`config.mk`:
```
export PLATFORM = ihp-sg13g2
export DESIGN_NAME = uart_hamming_sequencer
export DESIGN_NICKNAME = d
export VERILOG_FILES = /design/src/rtl/uart_hamming_pkg.sv /design/src/rtl/sat_counter.sv /design/src/rtl/uart_hamming_sequencer.sv
export SDC_FILE = /design/constraint.sdc
export NUM_CORES = 1
export LEC_CHECK = 0
export BUFFER_PORTS_ARGS = -buffer_cell sg13g2_buf_4
export CAP_MARGIN = 20
export CORE_MARGIN = 20
export CORE_UTILIZATION = 56
export DETAILED_ROUTE_END_ITERATION = 7
export PLACE_DENSITY = 0.87
export SYNTH_ARGS = -nofsm -noshare
export SYNTH_HDL_FRONTEND = slang
export SYNTH_SLANG_ARGS = --single-unit
export TNS_END_PERCENT = 30
```
`constraint.sdc`:
```
create_clock -name clk -period 2 [get_ports clk]
set_clock_uncertainty 0.15 [all_clocks]
set_input_delay 0.3 -clock clk [delete_from_list [all_inputs] [get_ports clk]]
set_output_delay 0.3 -clock clk [all_outputs]
set_load 0.05 [all_outputs]
```
`src/rtl/uart_hamming_pkg.sv`:
```
// Shared widths and sequencer state encoding for the UART / Hamming(7,4) receive path.
package uart_hamming_pkg;
  localparam int CODE_W = 7;
  localparam int NIB_W  = 4;
  localparam int SYN_W  = 3;

  localparam logic [1:0] ST_IDLE  = 2'd0;
  localparam logic [1:0] ST_ISSUE = 2'd1;
  localparam logic [1:0] ST_WAIT  = 2'd2;
  localparam logic [1:0] ST_EMIT  = 2'd3;

  typedef enum logic [1:0] {
    S_IDLE  = ST_IDLE,
    S_ISSUE = ST_ISSUE,
    S_WAIT  = ST_WAIT,
    S_EMIT  = ST_EMIT
  } seq_state_e;
endpackage

```
`src/rtl/sat_counter.sv`:
```
// Saturating up-counter with clear; an increment coinciding with a clear lands on 1.
module sat_counter #(
  parameter int CNT_W = 8
) (
  input  logic             clk,
  input  logic             rst,
  input  logic             inc_i,
  input  logic             clr_i,
  output logic [CNT_W-1:0] cnt_o
);
  logic [CNT_W-1:0] cnt_q, cnt_d;

  always_comb begin
    cnt_d = cnt_q;
    if (inc_i) begin
      if (clr_i)             cnt_d = CNT_W'(1);
      else if (cnt_q != '1) cnt_d = cnt_q + 1'b1;
    end else if (clr_i) begin
      cnt_d = '0;
    end
  end

  always_ff @(posedge clk or posedge rst) begin
    if (rst) cnt_q <= '0;
    else     cnt_q <= cnt_d;
  end

  assign cnt_o = cnt_q;
endmodule

```
`src/rtl/uart_hamming_sequencer.sv`:
```
// Sequences UART codewords through the Hamming decoder one at a time and pairs
// the decoded nibbles into bytes on a valid/ready port, with sticky status.
module uart_hamming_sequencer
  import uart_hamming_pkg::*;
#(
  parameter int DEC_TIMEOUT = 8,
  parameter int CNT_W       = 8,
  parameter int MSN_FIRST   = 1
) (
  input  logic              clk,
  input  logic              rst,
  input  logic              rx_valid,
  input  logic [CODE_W-1:0] rx_code,
  output logic              dec_ena,
  output logic [CODE_W-1:0] dec_code,
  input  logic              dec_valid,
  input  logic [NIB_W-1:0]  dec_data,
  input  logic [SYN_W-1:0]  dec_syndrome,
  output logic [7:0]        byte_data,
  output logic              byte_valid,
  input  logic              byte_ready,
  input  logic              clr_status,
  output logic [CNT_W-1:0]  err_count,
  output logic              overrun,
  output logic              timeout,
  output logic [1:0]        state_out
);
  localparam int TW = (DEC_TIMEOUT > 2) ? $clog2(DEC_TIMEOUT) : 1;
  localparam logic [TW-1:0] T_LAST = TW'(DEC_TIMEOUT - 1);

  seq_state_e        state_q, state_d;
  logic [CODE_W-1:0] code_q, code_d;
  logic [NIB_W-1:0]  nib_q, nib_d;
  logic [7:0]        byte_q, byte_d;
  logic [TW-1:0]     timer_q, timer_d;
  logic              phase_q, phase_d;
  logic              ovr_q, ovr_d, to_q, to_d;
  logic              err_inc, to_set, ovr_set;

  always_comb begin
    state_d = state_q;
    code_d  = code_q;
    nib_d   = nib_q;
    byte_d  = byte_q;
    timer_d = timer_q;
    phase_d = phase_q;
    err_inc = 1'b0;
    to_set  = 1'b0;
    case (state_q)
      S_IDLE: if (rx_valid) begin
        code_d  = rx_code;
        state_d = S_ISSUE;
      end
      S_ISSUE: begin
        timer_d = '0;
        state_d = S_WAIT;
      end
      S_WAIT: begin
        if (dec_valid) begin
          err_inc = |dec_syndrome;
          if (!phase_q) begin
            nib_d   = dec_data;
            phase_d = 1'b1;
            state_d = S_IDLE;
          end else begin
            byte_d  = (MSN_FIRST != 0) ? {nib_q, dec_data} : {dec_data, nib_q};
            phase_d = 1'b0;
            state_d = S_EMIT;
          end
        end else if (timer_q == T_LAST) begin
          // A half-assembled byte would pair with an unrelated nibble; drop it.
          to_set  = 1'b1;
          phase_d = 1'b0;
          state_d = S_IDLE;
        end else begin
          timer_d = timer_q + 1'b1;
        end
      end
      S_EMIT: if (byte_ready) state_d = S_IDLE;
      default: state_d = S_IDLE;
    endcase
  end

  // Sticky flags: a same-cycle set beats a clear.
  assign ovr_set = rx_valid && (state_q != S_IDLE);
  assign ovr_d   = ovr_set | (ovr_q & ~clr_status);
  assign to_d    = to_set  | (to_q  & ~clr_status);

  always_ff @(posedge clk or posedge rst) begin
    if (rst) begin
      state_q <= S_IDLE;
      code_q  <= '0;
      nib_q   <= '0;
      byte_q  <= '0;
      timer_q <= '0;
      phase_q <= 1'b0;
      ovr_q   <= 1'b0;
      to_q    <= 1'b0;
    end else begin
      state_q <= state_d;
      code_q  <= code_d;
      nib_q   <= nib_d;
      byte_q  <= byte_d;
      timer_q <= timer_d;
      phase_q <= phase_d;
      ovr_q   <= ovr_d;
      to_q    <= to_d;
    end
  end

  sat_counter #(.CNT_W(CNT_W)) u_err_cnt (
    .clk   (clk),
    .rst   (rst),
    .inc_i (err_inc),
    .clr_i (clr_status),
    .cnt_o (err_count)
  );

  assign dec_ena    = (state_q == S_ISSUE);
  assign dec_code   = code_q;
  assign byte_valid = (state_q == S_EMIT);
  assign byte_data  = byte_q;
  assign overrun    = ovr_q;
  assign timeout    = to_q;
  assign state_out  = state_q;
endmodule

```
==> results_dict.tcl <==
set metrics [dict create \
    p_seq_frac 0.525 \
    fin_hold_ws_ns 0.0760 \
    power_switching_mw 0.843 \
    vias_per_cell 6.10 \
    cp.depth 3 \
    yosys_warnings 1 \
    reg2reg_slack_ns 0.61 \
    fin_cells 207 \
    crit_buf_inv 3 \
    use_metal4 0 \
    clock_sinks 35 \
    path_delay_family "buffers and inverters" \
    max_slew_margin 0.879 \
    design.core.area_sq_mm 0.00483 \
    critical_path_class "flop to primary output" \
    die_x_um 111 \
    crit_fanout 8 \
    use_metal2 0.202 \
    cp-end-kind "primary output" \
    drive_gt1_frac 0.285 \
    setup_viol 0 \
    row_count 18 \
    p_total_mw 2.74 \
    cpMostUsedCell "buf_1" \
    ant_nets 0 \
    clkTransAtPathRegs_ns 0.04 \
    synth-seq-cells 35 \
    port_buffers 48 \
    synth_area_leaders "dfrbpq_1, mux2_1, a21oi_1, nor3_1, o21ai_1" \
    fmax_mhz 715 \
    cp-endpoint "state_out[1]" \
    clkPwrFrac 0.122 \
    post_synth_num_cell_types 25 \
    final_area_sq_mm 0.00374 \
    layout_common_cells "buf_4, dfrbpq_1, mux2_1, inv_1, a21oi_1" \
    die_area_sq_mm 0.0124 \
    grt_overflow_total 0 \
    syn_area_sq_mm 0.00286 \
    p_int_mw 1.89 \
    cts_resized 0 \
    first_global_vias 1327 \
    first_pass_iters 4 \
    antenna_found_initial 0 \
    irDropWorstVdd_v 0.00531 \
    postLayoutCoreUtil 0.774 \
    drtIter0Drc 59 \
    cts_inserted_buffers 9 \
    grt_pass1_wl_um 9190 \
    grt_max_degree 9 \
    post-dp-hpwl_um 4730 \
    sw_frac_of_total 0.308 \
    placed_area_sq_mm 0.00359 \
    taps 0 \
    floorplan.initialDensity 0.592 \
    crit_arrival_ns 0.95 \
    cts_hold_buf 0 \
    yosysSeqAreaShare 0.600 \
    max-cap-violations 0 \
    slowest_delay_ns 0.20 \
    yosysTopAreaCell "dfrbpq_1" \
    syn_avg_cell_area_sq_um 20.4 \
    crit_slowest_cell "dfrbpq_1" \
    post-route-min-period_ns 1.40 \
    clk_path_buf_depth 2 \
    min_from "clr_status" \
    power.share.combinational 0.353 \
    dr_total_vias 1263 \
    dp_cells 193 \
    gp_congestion 0.537 \
    cts_setup_buffers 0 \
    clock_latency_ns 0.22 \
    drt-total-wl_um 5810 \
    p_leak_nw 94.6 \
    crit_chain "buf_1 > buf_1 > buf_4" \
    cts_root_buf "buf_4" \
    worst_slack_ns 0.601 \
    final_nets 224 \
    critPathLaunch "state_out[1]" \
    grtUsagemetal3 0.0919 \
    ioPinCount 49 \
    tightest_slew_ns 0.303 \
    avgRoutedWirePerCell_um 28.0 \
    r2r_end "u_err_cnt.cnt_o[6]" \
    ff2ff_path_depth 4 \
    htree_levels 3 \
    hp-class "input port to flop" \
    final_hold_viol_count 0 \
    die_h_um 111 \
    startpoint_type "flop" \
    rsz0062_at_grt "false" \
    drv_fanout 0 \
    n_antenna_cell 0 \
    final_common_cell "buf_4" \
    syn-num-nets 160 \
    cts_tree "built" \
    synth_cells 140 \
    busiest_layer "Metal2" \
    r2r-start "state_out[0]" \
    drv_slew 0 \
    tns_ns 0 \
    timing.final.crit_share 0.699 \
    yosysTopAreaCellShare 0.600 \
    drc 0 \
    grt_use_total 0.0697 \
    area_growth_pct 30.9 \
    dp_slack_ns 0.506 \
    crit_required_ns 1.55 \
    status "finished clean" \
    power.density_mw_per_mm2 731 \
]
[power groups by stage]
stage | Combinational [mW] | Clock, mW | Sequential (mW)
after detailed placement | 0.972 | 0 | 1.45
after global routing | 1.02 | 0.372 | 1.46
final | 0.965 | 0.334 | 1.44
after global placement | 0.943 | 0 | 1.43
after floorplan | 0.333 | 0 | 1.71
after CTS | 0.976 | 0.346 | 1.44
[Yosys cell counts]
| cell type | instances |
|---|---|
| a21o_1 | 2 |
| a21oi_1 | 11 |
| a221oi_1 | 2 |
| and2_1 | 3 |
| and3_1 | 3 |
| and4_1 | 1 |
| buf_1 | 4 |
| buf_4 | 1 |
| dfrbpq_1 | 35 |
| inv_1 | 11 |
| mux2_1 | 21 |
| nand2_1 | 6 |
| nand2b_1 | 2 |
| nand3_1 | 4 |
| nand3b_1 | 1 |
| nand4_1 | 2 |
| nor2_1 | 4 |
| nor2_2 | 1 |
| nor2b_1 | 4 |
| nor3_1 | 10 |
| nor4_1 | 1 |
| nor4_2 | 1 |
| o21ai_1 | 8 |
| or2_1 | 1 |
| or3_1 | 1 |
[flip-flops by register name, summed over array words and instances, names as in the netlist]
name and flops:
timeout 1, u_err_cnt.cnt_o 8, timer_q 3, state_out 2, overrun 1, phase_q 1, byte_data 8, nib_q 4
dec_code 7
[area by class of cell]
type	instances	area [sq um]
clock buffers	9	131
clock inverters	5	27.2
fillers	212	1090
inverters	11	59.9
multi-input cells	89	1040
flip-flops and latches	35	1710
repair buffers	58	769
[worst min-delay path by stage]
stage | slack, ns | cells after the start | to
after floorplan | 0.14 | 2 | timer_q[2]
after global placement | 0.14 | 2 | timeout
after detailed placement | 0.13 | 2 | timeout
after CTS | 0.06 | 2 | u_err_cnt.cnt_o[1]
after global routing | 0.06 | 2 | u_err_cnt.cnt_o[1]
final | 0.08 | 2 | u_err_cnt.cnt_o[1]
[layer usage]
metal / vias up / wire, um
Metal1: 655 / -
Metal2: 590 / 3600
Metal3: 18 / 2140
Metal4: 0 / 62
Metal5: - / 0
[cells by family after synthesis]
kind of cell,synth area share
compound gates,0.0793
buf+inv,0.0362
flops,0.600
simple gates,0.152
mux,0.133
No activity file was read; power rests on OpenSTA's default activity.
